### src/rtl/milestone_sequencer_pkg.sv
// milestone_sequencer_pkg
//   Shared definitions for the image decompressor top-level sequencer and
//   the decode stages it schedules.
//   - Sequencer_state_type : sequencer FSM states
//   - *_BASE_ADDRESS       : SRAM base addresses of the Y/U/V planes and the RGB output
//   - sat_inc32            : 32-bit increment that holds at all-ones instead of wrapping
package milestone_sequencer_pkg;

    typedef enum logic [2:0] {
        S_SEQ_IDLE,
        S_SEQ_LAUNCH,
        S_SEQ_RUN,
        S_SEQ_DRAIN,
        S_SEQ_DONE,
        S_SEQ_ERROR
    } Sequencer_state_type;

    localparam int unsigned SRAM_ADDR_W = 18;
    localparam int unsigned SRAM_DATA_W = 16;

    localparam logic [SRAM_ADDR_W-1:0] Y_BASE_ADDRESS   = 18'd0;
    localparam logic [SRAM_ADDR_W-1:0] U_BASE_ADDRESS   = 18'd38400;
    localparam logic [SRAM_ADDR_W-1:0] V_BASE_ADDRESS   = 18'd57600;
    localparam logic [SRAM_ADDR_W-1:0] RGB_BASE_ADDRESS = 18'd146944;

    function automatic logic [31:0] sat_inc32(input logic [31:0] value);
        return (value == '1) ? value : value + 32'd1;
    endfunction

endpackage

### src/rtl/milestone_sequencer_sram_port_mux.sv
// sram_port_mux
//   Combinational selector that connects one stage's SRAM bus to the single
//   external SRAM port. With no grant the port is parked: no write, address
//   and data held at zero.
// Ports:
//   grant            in   1               a stage currently owns the port
//   index            in   2               index of the owning stage
//   stage_address    in   NUM_STAGES*18   stage i at [18i+17:18i]
//   stage_write_data in   NUM_STAGES*16   stage i at [16i+15:16i]
//   stage_we_n       in   NUM_STAGES      active-low write enables
//   address          out  18              selected address
//   write_data       out  16              selected write data
//   we_n             out  1               selected write enable, active-low
module sram_port_mux
    import milestone_sequencer_pkg::*;
#(
    parameter int unsigned NUM_STAGES = 3
) (
    input  logic                               grant,
    input  logic [1:0]                         index,
    input  logic [NUM_STAGES*SRAM_ADDR_W-1:0]  stage_address,
    input  logic [NUM_STAGES*SRAM_DATA_W-1:0]  stage_write_data,
    input  logic [NUM_STAGES-1:0]              stage_we_n,
    output logic [SRAM_ADDR_W-1:0]             address,
    output logic [SRAM_DATA_W-1:0]             write_data,
    output logic                               we_n
);

    always_comb begin
        address    = '0;
        write_data = '0;
        we_n       = 1'b1;
        if (grant) begin
            for (int unsigned i = 0; i < NUM_STAGES; i++) begin
                if (index == 2'(i)) begin
                    address    = stage_address[SRAM_ADDR_W*i +: SRAM_ADDR_W];
                    write_data = stage_write_data[SRAM_DATA_W*i +: SRAM_DATA_W];
                    we_n       = stage_we_n[i];
                end
            end
        end
    end

endmodule

### src/rtl/milestone_sequencer.sv
// milestone_sequencer
//   Top-level scheduler of the image decompressor. Launches the decode stages
//   one after another (start/done handshake), grants the external SRAM port
//   to the running stage, inserts idle drain cycles between stages, and
//   raises a sticky error on a bad start index or a stage watchdog timeout.
// Optional build macro:
//   SEQ_PERF_COUNT_EN  adds Stage_cycles, the RUN cycle count (done cycle
//                      included) of the most recently completed stage.
// Ports:
//   Clock                  in   1               system clock
//   Reset                  in   1               asynchronous, active-high
//   Start                  in   1               run launch pulse
//   Start_stage            in   2               first stage to run
//   Stage_enable           out  NUM_STAGES      one-hot launch pulse
//   Stage_done             in   NUM_STAGES      per-stage completion pulse
//   Stage_SRAM_address     in   NUM_STAGES*18   flattened stage addresses
//   Stage_SRAM_write_data  in   NUM_STAGES*16   flattened stage write data
//   Stage_SRAM_we_n        in   NUM_STAGES      stage write enables, active-low
//   SRAM_address           out  18              muxed SRAM address
//   SRAM_write_data        out  16              muxed SRAM write data
//   SRAM_we_n              out  1               muxed SRAM write enable
//   Active_stage           out  2               granted stage, valid while Busy
//   Busy                   out  1               run in progress
//   Done                   out  1               run completed pulse
//   Error                  out  1               sticky error flag
//   Stage_cycles           out  32              (SEQ_PERF_COUNT_EN only)
module milestone_sequencer
    import milestone_sequencer_pkg::*;
#(
    parameter int unsigned NUM_STAGES     = 3,
    parameter logic [31:0] TIMEOUT_CYCLES = 32'd4_000_000,
    parameter int unsigned DRAIN_CYCLES   = 2
) (
    input  logic                               Clock,
    input  logic                               Reset,
    input  logic                               Start,
    input  logic [1:0]                         Start_stage,
    output logic [NUM_STAGES-1:0]              Stage_enable,
    input  logic [NUM_STAGES-1:0]              Stage_done,
    input  logic [NUM_STAGES*SRAM_ADDR_W-1:0]  Stage_SRAM_address,
    input  logic [NUM_STAGES*SRAM_DATA_W-1:0]  Stage_SRAM_write_data,
    input  logic [NUM_STAGES-1:0]              Stage_SRAM_we_n,
    output logic [SRAM_ADDR_W-1:0]             SRAM_address,
    output logic [SRAM_DATA_W-1:0]             SRAM_write_data,
    output logic                               SRAM_we_n,
    output logic [1:0]                         Active_stage,
    output logic                               Busy,
    output logic                               Done,
    output logic                               Error
`ifdef SEQ_PERF_COUNT_EN
    ,
    output logic [31:0]                        Stage_cycles
`endif
);

    Sequencer_state_type     state, state_next;
    logic [1:0]              active, active_next;
    logic                    busy, busy_next;
    logic                    error, error_next;
    logic                    done, done_next;
    logic [NUM_STAGES-1:0]   enable, enable_next;
    logic [31:0]             watchdog, watchdog_next;
    logic [31:0]             drain_cnt, drain_next;
    logic                    active_done;
    logic                    grant;
`ifdef SEQ_PERF_COUNT_EN
    logic [31:0]             cycles, cycles_next;
`endif

    // Only the granted stage's done bit is ever looked at.
    always_comb begin
        active_done = 1'b0;
        for (int unsigned i = 0; i < NUM_STAGES; i++) begin
            if (active == 2'(i)) begin
                active_done = Stage_done[i];
            end
        end
    end

    always_ff @(posedge Clock or posedge Reset) begin
        if (Reset) begin
            state     <= S_SEQ_IDLE;
            active    <= '0;
            busy      <= 1'b0;
            error     <= 1'b0;
            done      <= 1'b0;
            enable    <= '0;
            watchdog  <= '0;
            drain_cnt <= '0;
`ifdef SEQ_PERF_COUNT_EN
            cycles    <= '0;
`endif
        end else begin
            state     <= state_next;
            active    <= active_next;
            busy      <= busy_next;
            error     <= error_next;
            done      <= done_next;
            enable    <= enable_next;
            watchdog  <= watchdog_next;
            drain_cnt <= drain_next;
`ifdef SEQ_PERF_COUNT_EN
            cycles    <= cycles_next;
`endif
        end
    end

    always_comb begin
        state_next    = state;
        active_next   = active;
        busy_next     = busy;
        error_next    = error;
        watchdog_next = watchdog;
        drain_next    = drain_cnt;
        enable_next   = '0;
        done_next     = 1'b0;
`ifdef SEQ_PERF_COUNT_EN
        cycles_next   = cycles;
`endif

        unique case (state)
            S_SEQ_IDLE: begin
                if (Start) begin
                    if (32'(Start_stage) < NUM_STAGES) begin
                        active_next = Start_stage;
                        busy_next   = 1'b1;
                        error_next  = 1'b0;
                        state_next  = S_SEQ_LAUNCH;
                    end else begin
                        error_next  = 1'b1;
                    end
                end
            end

            S_SEQ_LAUNCH: begin
                watchdog_next = '0;
                state_next    = S_SEQ_RUN;
            end

            S_SEQ_RUN: begin
                watchdog_next = sat_inc32(watchdog);
                // Done is tested first so a done on the last allowed cycle wins.
                if (active_done) begin
                    drain_next = '0;
                    state_next = S_SEQ_DRAIN;
`ifdef SEQ_PERF_COUNT_EN
                    cycles_next = sat_inc32(watchdog);
`endif
                end else if (watchdog >= TIMEOUT_CYCLES - 32'd1) begin
                    state_next = S_SEQ_ERROR;
                end
            end

            S_SEQ_DRAIN: begin
                if (drain_cnt + 32'd1 >= DRAIN_CYCLES) begin
                    if (32'(active) == NUM_STAGES - 1) begin
                        state_next = S_SEQ_DONE;
                    end else begin
                        active_next = active + 2'd1;
                        state_next  = S_SEQ_LAUNCH;
                    end
                end else begin
                    drain_next = drain_cnt + 32'd1;
                end
            end

            S_SEQ_DONE: begin
                busy_next  = 1'b0;
                state_next = S_SEQ_IDLE;
            end

            S_SEQ_ERROR: begin
                error_next = 1'b1;
                busy_next  = 1'b0;
                state_next = S_SEQ_IDLE;
            end

            default: begin
                state_next = S_SEQ_IDLE;
            end
        endcase

        // Enable and Done are registered from the next state so they are
        // glitch-free and coincide exactly with the LAUNCH/DONE cycles.
        for (int unsigned i = 0; i < NUM_STAGES; i++) begin
            enable_next[i] = (state_next == S_SEQ_LAUNCH) && (active_next == 2'(i));
        end
        done_next = (state_next == S_SEQ_DONE);
    end

    assign grant = (state == S_SEQ_RUN);

    sram_port_mux #(
        .NUM_STAGES (NUM_STAGES)
    ) u_sram_port_mux (
        .grant            (grant),
        .index            (active),
        .stage_address    (Stage_SRAM_address),
        .stage_write_data (Stage_SRAM_write_data),
        .stage_we_n       (Stage_SRAM_we_n),
        .address          (SRAM_address),
        .write_data       (SRAM_write_data),
        .we_n             (SRAM_we_n)
    );

    assign Stage_enable = enable;
    assign Active_stage = active;
    assign Busy         = busy;
    assign Done         = done;
    assign Error        = error;
`ifdef SEQ_PERF_COUNT_EN
    assign Stage_cycles = cycles;
`endif

endmodule

### config.mk
export PLATFORM = ihp-sg13g2
export DESIGN_NAME = milestone_sequencer
export DESIGN_NICKNAME = d
export VERILOG_FILES = /design/src/rtl/milestone_sequencer_pkg.sv /design/src/rtl/milestone_sequencer_sram_port_mux.sv /design/src/rtl/milestone_sequencer.sv
export SDC_FILE = /design/constraint.sdc
export NUM_CORES = 1
export LEC_CHECK = 0
export ABC_AREA = 1
export BUFFER_PORTS_ARGS = -buffer_cell sg13g2_buf_4
export CORE_MARGIN = 20
export CORE_UTILIZATION = 47
export DETAILED_ROUTE_END_ITERATION = 10
export PLACE_DENSITY = 0.77
export SKIP_LAST_GASP = 1
export SYNTH_ARGS = -nofsm -noshare
export SYNTH_HDL_FRONTEND = slang
export SYNTH_SLANG_ARGS = --single-unit
### constraint.sdc
create_clock -name Clock -period 2.6 [get_ports Clock]
set_input_delay 0.65 -clock Clock [delete_from_list [all_inputs] [get_ports Clock]]
set_output_delay 0.65 -clock Clock [all_outputs]
set_load 0.01 [all_outputs]
==> impl_metrics.py, run 1 <==
metrics = {
    "min_path": {
        "holdPathEnd": "drain_cnt[31]",
        "min_from": "drain_cnt[31]",
        "hold_depth": 1,
        "hold_path_class": "flip-flop to flip-flop",
    },
    "final_layout": {
        "fin_cells": 889,
        "area_growth_pct": 38.8,
        "drive_gt1_frac": 0.280,
        "final_util": 0.686,
        "fillCellCount": 866,
        "multiInputGateArea_um2": 4270,
        "diodes": 0,
        "seq_area_um2": 3680,
        "fin_nets": 999,
    },
    "power": {
        "p_switching_mw": 1.18,
        "switching_share": 0.295,
        "p_per_area_nw_per_um2": 340,
        "combinationalPowerShare": 0.374,
        "p_seq_frac": 0.434,
        "vdd_ir_drop_max_mv": 3.53,
        "power_mw": 4.01,
        "internal-power_mw": 2.83,
        "power.leakage_nw": 420,
        "power_frac_clock": 0.192,
    },
    "floorplanning": {
        "n_tap_cell": 0,
        "coreArea_um2": 17200,
        "io_pins": 156,
        "die-area_um2": 30500,
        "dieHeight_um": 175,
        "die_w_um": 175,
        "rows": 34,
        "initial_utilization": 0.494,
    },
    "routing": {
        "postRouteAntennaNets": 0,
        "drt_first_iter_violations": 266,
        "drc_errors": 0,
        "drt-pass1-iter-count": 5,
        "wl_metal3_mm": 7.72,
        "vias_per_cell": 5.72,
        "wl_per_cell_um": 23.8,
        "drt-total-wl_mm": 21.2,
        "wl_metal2_mm": 12.5,
        "vias": 5085,
        "dr_wl_metal4_mm": 1.01,
    },
    "clocking": {
        "ctsLongestPathBuffers": 2,
        "root_buffer": "buf_4",
        "postCtsHoldBufs": 0,
        "clk_latency_ps": 330,
        "tritoncts": "built",
        "clk_pin_slew_ps": 30,
        "numCtsBuffers": 17,
        "h-tree-depth": 4,
        "cts.sinks": 75,
    },
    "worst_setup_path": {
        "required_ps": 2810,
        "worst_path_max_delay_cell": "dfrbpq_2",
        "r2r_cells": 25,
        "critPathMaxStageDelay_ps": 190,
        "reg2reg_to": "Stage_enable[2]",
        "rrSetupSlack_ps": 10,
        "reg2reg_from": "drain_cnt[0]",
        "path_buf_inv": 5,
        "critPathArrivalTime_ps": 2800,
        "worstPathMaxFanout": 4,
        "end_kind": "flip-flop",
        "start_kind": "flip-flop",
        "path_class": "flip-flop to flip-flop",
        "cp_top_family": "simple AND/OR/NAND/NOR gates",
        "cp_common_cell": "nor3_2",
    },
    "timing": {
        "hold_slack_ps": 291,
        "period_share": 0.996,
        "fin_crit_ps": 2590,
        "fmax_mhz": 386,
        "drv_slew": 0,
        "setup-tns-final_ps": 0,
        "hold_violations": 0,
        "worst_pin_slew_ps": 316,
        "finClkSkew_ps": 3.59,
        "setup_violations": 0,
        "rsz0062_at_grt": "true",
        "drv_fanout": 1,
        "maxSlewHeadroom": 0.874,
    },
    "global_routing": {
        "grt_overflow_total": 0,
        "grt_max_degree": 17,
        "antenna_found_initial": 0,
        "grt_use_total": 0.0933,
        "grt_pass1_vias": 4965,
        "grt_pass1_wl_mm": 32.5,
    },
    "flow_run": {
        "max-cap-violations": 0,
    },
    "place": {
        "dp_hpwl_mm": 17.6,
        "dp.cells": 845,
        "portBuffers": 155,
        "gp_congestion": 0.531,
    },
    "yosys": {
        "syn_nets": 761,
        "synth.area.top_cells": "dfrbpq_1 (43%), nand2_1 (12%), nor2_1 (5.8%)",
        "yosysUniqueCellTypes": 26,
        "synth_compound_area_frac": 0.113,
        "synth_common_cells": "nand2_1 (139), inv_1 (80), dfrbpq_1 (75), nor2_1 (68), a21oi_1 (43)",
        "synthFlopType": "dfrbpq_1",
        "synth_simple_gate_area_frac": 0.358,
        "ys_warn_count": 1,
        "synth_top_area_frac": 0.432,
        "post-synth-top-area-cell": "dfrbpq_1",
        "synth_xor_area_frac": 0.0171,
        "yosysMostFrequentCell": "nand2_1",
        "netlist_instances": 648,
        "synth_mux_area_frac": 0,
        "synth-seq-cells": 75,
        "synth_comb_area_leader": "simple AND/OR/NAND/NOR gates",
        "syn_area_um2": 8510,
        "syn_avg_cell_area_um2": 13.1,
        "ys_seq_area_frac": 0.432,
    },
    "outcome": {
        "violations": "max-fanout violations",
        "status": "complete, but fails checks",
    },
}
state kept, by name (all words and copies together), names as in the netlist:
name / count
Active_stage: 2
Busy: 1
Done: 1
Error: 1
Stage_enable: 3
drain_cnt: 32
state: 3
watchdog: 32
what timing repair did:
item	CTS	global route
setup buffers	15	9
gates resized for setup	11	29
setup endpoints to repair	33	42
hold endpoints to repair	0	0
pin swaps	18	14
kinds of logic after synthesis:
| family | Yosys count |
|---|---|
| buffers and inverters | 105 |
| flip-flops | 75 |
| AO/OA/AOI/OAI | 97 |
| XOR/XNOR | 10 |
| AND/OR/NAND/NOR | 361 |
how the worst max path moves through the flow:
stage                            start  cells after the start         endpoint
after global routing      drain_cnt[1]                     25  Stage_enable[2]
after CTS                 drain_cnt[0]                     20    drain_cnt[13]
after detailed placement  drain_cnt[0]                     24    drain_cnt[13]
after floorplan           drain_cnt[0]                     20    drain_cnt[26]
final                     drain_cnt[0]                     25  Stage_enable[2]
after global placement    drain_cnt[0]                     24    drain_cnt[12]
layer usage:
layer	up-vias	part of all wire	track usage
Metal5	-	0.00024	0
Metal4	2	0.047	0.00206
Metal2	2270	0.59	0.264
Metal3	140	0.36	0.124
Metal1	2673	-	-
cell type report:
type	count	area share
clock inverters	5	0.00230
multi-input cells	468	0.361
flip-flops and latches	75	0.311
clock buffers	17	0.0332
inverters	82	0.0386
repair buffers	242	0.253
metrics by stage:
stage	worst slack, ps	area (um^2)
final	11.0	11800
after detailed placement	-87.1	11100
after global placement	-6.72	11100
after floorplan	5.65	8510
after global routing	-246	11800
after CTS	-36.2	11600
cell usage in the layout (no fill, tap or decap):
cell type | Yosys | layout
nor2b_1 | 22 | 20
dfrbpq_1 | 75 | 74
buf_16 | 0 | 1
nor2b_2 | 2 | 4
buf_4 | 1 | 157
nand4_1 | 12 | 12
a221oi_1 | 3 | 3
nand3_1 | 35 | 35
inv_4 | 1 | 1
inv_1 | 80 | 84
inv_2 | 1 | 2
nor3_1 | 32 | 30
buf_1 | 19 | 72
dfrbpq_2 | 0 | 1
a21oi_1 | 43 | 42
nor2_2 | 21 | 29
and3_1 | 5 | 5
nand2b_1 | 8 | 8
a22oi_1 | 38 | 38
nor3_2 | 5 | 7
xnor2_1 | 10 | 10
nand2_2 | 3 | 17
buf_8 | 3 | 19
o21ai_1 | 13 | 13
buf_2 | 0 | 10
a21oi_2 | 0 | 1
nand3b_1 | 3 | 3
nand2_1 | 139 | 125
nor2_1 | 68 | 60
nor4_1 | 6 | 6
worst reg2reg max path: stages (launching register included):
cell	delay (ps)
dfrbpq_2	190
nand2_2	60
nor3_2	100
nand4_1	160
nor3_2	110
nand4_1	150
nor3_2	110
nand4_1	160
nor3_2	110
nand4_1	110
buf_2	110
nor3_2	130
buf_2	140
nand2_2	60
buf_2	100
nand2_1	40
nand2_1	50
nand2_1	50
nor2b_2	40
nand2_2	40
buf_1	80
nand3_1	100
nand2_1	80
nor2_2	50
buf_1	80
nor2b_2	50
power by group through the flow:
stage	Combinational (mW)	Sequential (mW)	Clock [mW]
finish	1.50	1.74	0.769
global route	1.64	1.75	0.838
CTS	1.44	1.74	0.789
detailed placement	1.41	1.76	0
global placement	1.38	1.75	0
floorplan	0.771	1.76	0
(Power assumes the default switching activity.)
==> inputs of run 2 (changes only) <==
--- a/config.mk
+++ b/config.mk
@@ -5,12 +5,12 @@
 export SDC_FILE = /design/constraint.sdc
 export NUM_CORES = 1
 export LEC_CHECK = 0
-export ABC_AREA = 1
+export ABC_AREA = 0
 export BUFFER_PORTS_ARGS = -buffer_cell sg13g2_buf_4
 export CORE_MARGIN = 20
 export CORE_UTILIZATION = 47
 export DETAILED_ROUTE_END_ITERATION = 10
-export PLACE_DENSITY = 0.77
+export PLACE_DENSITY = 0.78
 export SKIP_LAST_GASP = 1
 export SYNTH_ARGS = -nofsm -noshare
 export SYNTH_HDL_FRONTEND = slang
==> run 2 against run 1 <==
Compared with the run above:
- the run still ends with max-fanout violations unresolved
- sequential cell count did not move
- routed wire length is 9.6% lower
- sequential power about the same
- worst setup slack improved by 250 ps
- critical endpoint is now SRAM_write_data[9]
- largest power group unchanged
- highest routed layer is now Metal4
==> impl_metrics.py, run 2 <==
metrics = {
    "final_layout": {
        "final_util": 0.655,
        "diodes": 0,
        "reg_top3": "drain_cnt: 32 flops, watchdog: 32 flops",
        "fillCellCount": 779,
        "area_growth_pct": 33.0,
        "multiInputGateArea_um2": 3890,
        "final_cell_mix": "buf_4 (156), nor2_1 (78), dfrbpq_1 (75)",
        "drive_gt1_frac": 0.265,
        "seq_area_um2": 3670,
        "final_common_cell": "buf_4",
        "fin_nets": 792,
    },
    "routing": {
        "drc_errors": 0,
        "vias": 4133,
        "wl_per_cell_um": 28.1,
        "postRouteAntennaNets": 0,
        "drt_first_iter_violations": 175,
        "drt-pass1-iter-count": 4,
        "vias_per_cell": 6.06,
        "drt-total-wl_mm": 19.2,
    },
    "yosys": {
        "post-synth-top-area-cell": "dfrbpq_1",
        "syn_avg_cell_area_um2": 16.0,
        "yosysUniqueCellTypes": 32,
        "synth.area.top_cells": "dfrbpq_1 (46%), mux2_1 (8.4%), nor2_1 (7.1%)",
        "ys_seq_area_frac": 0.460,
        "netlist_instances": 501,
        "synth_top_area_frac": 0.460,
        "ys_warn_count": 1,
        "syn_nets": 614,
        "syn_area_um2": 7990,
        "synthFlopType": "dfrbpq_1",
        "synth_common_cells": "nor2_1 (78), dfrbpq_1 (75), and2_1 (40), a22oi_1 (37), mux2_1 (37)",
        "yosysMostFrequentCell": "nor2_1",
        "synth-seq-cells": 75,
    },
    "place": {
        "post-place-ws_ps": 659,
        "gp_congestion": 0.585,
        "dp_hpwl_mm": 16.0,
        "portBuffers": 155,
    },
    "timing": {
        "hold_violations": 0,
        "finClkSkew_ps": 6.94,
        "hold_slack_ps": 287,
        "setup_violations": 0,
        "drv_slew": 0,
        "setup-tns-final_ps": 0,
        "maxSlewHeadroom": 0.752,
        "drv_fanout": 1,
        "fmax_mhz": 428,
        "setup_ws_ps": 265,
        "worst_pin_slew_ps": 622,
        "period_share": 0.898,
        "rsz0062_at_grt": "false",
        "fin_crit_ps": 2340,
    },
    "min_path": {
        "hold_path_class": "flip-flop to flip-flop",
    },
    "power": {
        "power_mw": 4.10,
        "vdd_ir_drop_max_mv": 7.56,
        "p_per_area_nw_per_um2": 386,
        "power.leakage_nw": 433,
    },
    "worst_setup_path": {
        "required_ps": 1950,
        "path_class": "flip-flop to primary output",
        "critPathArrivalTime_ps": 1690,
        "critPathLaunch": "Active_stage[0]",
        "start_kind": "flip-flop",
        "end_kind": "primary output",
        "reg2reg_to": "drain_cnt[5]",
        "crit_path_end": "SRAM_write_data[9]",
        "r2r_cells": 9,
        "reg2reg_from": "drain_cnt[16]",
        "rrSetupSlack_ps": 690,
        "worstPathMaxFanout": 8,
    },
    "clocking": {
        "root_buffer": "buf_4",
        "cts_resized": 0,
        "tritoncts": "built",
        "cts.sinks": 75,
        "clk_pin_slew_ps": 30,
        "ctsLongestPathBuffers": 2,
        "h-tree-depth": 4,
        "numCtsBuffers": 17,
        "cts_setup_buffers": 0,
        "postCtsHoldBufs": 0,
        "clk_latency_ps": 330,
    },
    "floorplanning": {
        "n_tap_cell": 0,
        "die-area_um2": 29000,
        "dieHeight_um": 170,
        "coreArea_um2": 16200,
        "die_w_um": 170,
        "initial_utilization": 0.493,
        "rows": 33,
        "io_pins": 156,
    },
    "outcome": {
        "status": "complete, but fails checks",
        "violations": "max-fanout violations",
    },
    "flow_run": {
        "max-cap-violations": 0,
    },
    "global_routing": {
        "grt_use_total": 0.0865,
        "antenna_found_initial": 0,
        "grt_pass1_wl_mm": 28.3,
        "grt_overflow_total": 0,
        "grt_pass1_vias": 4076,
        "grt_max_degree": 17,
    },
}
run 2: metrics by stage:
stage               cell area [um^2]  std cells
finish                         10600        682
global route                   10600        682
CTS                            10600        682
detailed placement             10200        660
global placement               10200        660
floorplan                       7990        501
run 2: power breakdown:
group,internal [mW],switching [mW]
logic,0.765,0.815
registers,1.69,0.0611
clock network,0.469,0.300
run 2: cells by family (layout without fill, tap and decap cells):
logic type                after synthesis  after routing  synth area share
xor gates and xnor gates               22             22            0.0400
AOI/OAI and AO/OA                      74             74            0.0963
and+or+nand+nor                       238            238             0.266
buffers and inverters                  55            236            0.0536
muxes                                  37             37            0.0840
DFF                                    75             75             0.460
run 2: routing by layer:
layer   GRT usage  wire [um]  vias to the layer above
Metal4          0        248                        0
Metal1          -          -                     2160
Metal5          0          0                        -
Metal2      0.196       8580                     1910
Metal3      0.154      10300                       63
run 2: how the worst min path moves through the flow:
stage                             start       endpoint  slack [ps]  depth (start not counted)
after floorplan           drain_cnt[10]  drain_cnt[10]         260                          1
after global placement    drain_cnt[16]  drain_cnt[16]         270                          1
after detailed placement   drain_cnt[9]   drain_cnt[9]         280                          1
after CTS                  drain_cnt[9]   drain_cnt[9]         290                          1
after global routing       drain_cnt[9]   drain_cnt[9]         290                          1
final                      drain_cnt[9]   drain_cnt[9]         290                          1
run 2: worst max-delay path, stage by stage (launching register included):
cell      delay (ps)
dfrbpq_1         260
inv_1            110
nor2_1           220
buf_1            220
buf_1            210
a22oi_1          140
nor2_1            90
buf_4            110
run 2: layout make-up:
cell class                 count  share of cell area
inverter                      19             0.00973
clock inverter                 5             0.00256
sequential                    75               0.346
clock buffer                  17              0.0369
timing repair buffer         195               0.239
multi-input combinational    371               0.366
==> inputs of run 3 (changes only) <==
--- a/config.mk
+++ b/config.mk
@@ -8,9 +8,9 @@
 export ABC_AREA = 0
 export BUFFER_PORTS_ARGS = -buffer_cell sg13g2_buf_4
 export CORE_MARGIN = 20
-export CORE_UTILIZATION = 47
+export CORE_UTILIZATION = 48
 export DETAILED_ROUTE_END_ITERATION = 10
-export PLACE_DENSITY = 0.78
+export PLACE_DENSITY = 0.79
 export SKIP_LAST_GASP = 1
 export SYNTH_ARGS = -nofsm -noshare
 export SYNTH_HDL_FRONTEND = slang
==> run 3 against run 2 <==
Compared with the run above:
- the run still ends with max-fanout violations unresolved
- combinational power is essentially flat
- count of clock-buffer cells in the layout is the same
- utilization grew 0.84 points
- global-route usage grew 0.44 points
- critical path depth is the same
- maximum frequency shrank 0.54%
- routed wire length grew 0.16%
- hold slack lost 2.6 ps
- die area shrank 1.6%
- cell count grew 0.29%
- sequential power is essentially flat
- first-iteration DRC count grew 9.7%
- highest routed layer unchanged
==> impl_metrics.py, run 3 (synthesis results as in run 2) <==
metrics = {
    "clocking": {
        "clk_pin_slew_ps": 30,
        "h-tree-depth": 4,
        "numCtsBuffers": 17,
        "clk_latency_ps": 340,
        "cts_setup_buffers": 0,
        "ctsLongestPathBuffers": 2,
        "postCtsHoldBufs": 0,
        "tritoncts": "built",
        "cts.sinks": 75,
        "root_buffer": "buf_4",
    },
    "routing": {
        "dr_wl_metal4_um": 385,
        "wl_metal3_mm": 10.3,
        "wl_per_cell_um": 28.0,
        "drt-pass1-iter-count": 4,
        "wl_metal2_mm": 8.53,
        "vias": 4089,
        "drc_errors": 0,
        "postRouteAntennaNets": 0,
        "drt_first_iter_violations": 192,
        "vias_per_cell": 5.98,
        "drt-total-wl_mm": 19.2,
    },
    "place": {
        "portBuffers": 155,
        "dp_hpwl_mm": 16.2,
        "post-place-ws_ps": 497,
        "gp_congestion": 0.663,
        "dp.cells": 662,
    },
    "power": {
        "p_per_area_nw_per_um2": 384,
        "vdd_ir_drop_max_mv": 3.84,
        "power.leakage_nw": 417,
        "power_mw": 4.09,
    },
    "final_layout": {
        "area_growth_pct": 33.2,
        "final_common_cell": "buf_4",
        "drive_gt1_frac": 0.265,
        "fin_cells": 684,
        "diodes": 0,
        "final_util": 0.664,
        "fin_nets": 794,
        "final_cell_mix": "buf_4 (156), nor2_1 (77), dfrbpq_1 (75)",
        "fillCellCount": 776,
        "reg_top3": "drain_cnt: 32 flops, watchdog: 32 flops",
    },
    "floorplanning": {
        "dieHeight_um": 169,
        "io_pins": 156,
        "die_w_um": 169,
        "initial_utilization": 0.498,
        "die-area_um2": 28600,
        "coreArea_um2": 16000,
        "rows": 33,
        "n_tap_cell": 0,
    },
    "min_path": {
        "hold_depth": 1,
        "min_from": "drain_cnt[10]",
        "holdPathEnd": "drain_cnt[10]",
        "hold_path_class": "flip-flop to flip-flop",
    },
    "worst_setup_path": {
        "r2r_cells": 9,
        "critPathArrivalTime_ps": 1700,
        "reg2reg_from": "drain_cnt[16]",
        "start_kind": "flip-flop",
        "rrSetupSlack_ps": 720,
        "reg2reg_to": "drain_cnt[16]",
        "required_ps": 1950,
        "path_class": "flip-flop to primary output",
        "end_kind": "primary output",
        "worstPathMaxFanout": 8,
    },
    "outcome": {
        "violations": "max-fanout violations",
        "status": "complete, but fails checks",
    },
    "timing": {
        "drv_fanout": 1,
        "worst_pin_slew_ps": 428,
        "rsz0062_at_grt": "false",
        "finClkSkew_ps": 3.71,
        "period_share": 0.903,
        "fmax_mhz": 426,
        "hold_violations": 0,
        "drv_slew": 0,
        "setup_violations": 0,
        "maxSlewHeadroom": 0.829,
        "fin_crit_ps": 2350,
        "setup_ws_ps": 252,
        "setup-tns-final_ps": 0,
    },
    "flow_run": {
        "max-cap-violations": 0,
    },
    "global_routing": {
        "grt_overflow_total": 0,
        "antenna_found_initial": 0,
        "grt_pass1_wl_mm": 29.0,
        "grt_max_degree": 17,
        "grt_use_total": 0.0909,
        "grt_pass1_vias": 4146,
    },
}
[run 3: changes by cell type in the layout (fill, tap and decap cells not counted)]
cell	before	now
buf_2	2	1
nor2_2	2	3
nor2_1	78	77
buf_1	38	41
[run 3: how the worst max path moves through the flow]
stage | to | startpoint
global placement | SRAM_write_data[5] | Active_stage[0]
detailed placement | SRAM_write_data[7] | Active_stage[0]
floorplan | Active_stage[0] | Reset
global route | SRAM_write_data[7] | Active_stage[0]
CTS | SRAM_write_data[7] | Active_stage[0]
finish | SRAM_write_data[7] | Active_stage[0]
[run 3: area by class of cell]
class                   instances  area (um^2)  share of cell area
clock inverters                 5         27.2             0.00256
inverters                      19          103             0.00971
flip-flops and latches         75         3670               0.345
clock buffers                  17          392              0.0368
multi-input cells             371         3890               0.366
repair buffers                197         2560               0.240
[run 3: critical path, cell delays in order, from the launching register on]
cell and delay (ps):
dfrbpq_1 270, inv_1 170, nor2_2 170, buf_1 210
buf_1 220, a22oi_1 120, nor2_1 90, buf_4 120
[run 3: through the flow]
step | area, um^2 | hold WS, ps
final | 10600 | 284
after CTS | 10600 | 286
after detailed placement | 10200 | 277
after global placement | 10200 | 275
after floorplan | 7990 | 263
after global routing | 10600 | 301
[run 3: what timing repair did]
item / in CTS / in global routing
hold endpoints to repair: 0 / 0
setup endpoints to repair: 0 / 7
resized for setup: 0 / 1
[run 3: metal layers]
layer / part of all wire / GRT usage / vias to the layer above
Metal1: - / - / 2168
Metal2: 0.44 / 0.207 / 1857
Metal3: 0.54 / 0.162 / 64
Metal4: 0.020 / 0 / 0
Metal5: 0 / 0 / -
[run 3: power by group]
group | switching (mW) | total [mW] | internal, mW
clock | 0.299 | 0.769 | 0.469
combinational | 0.799 | 1.57 | 0.768
sequential | 0.0640 | 1.75 | 1.69
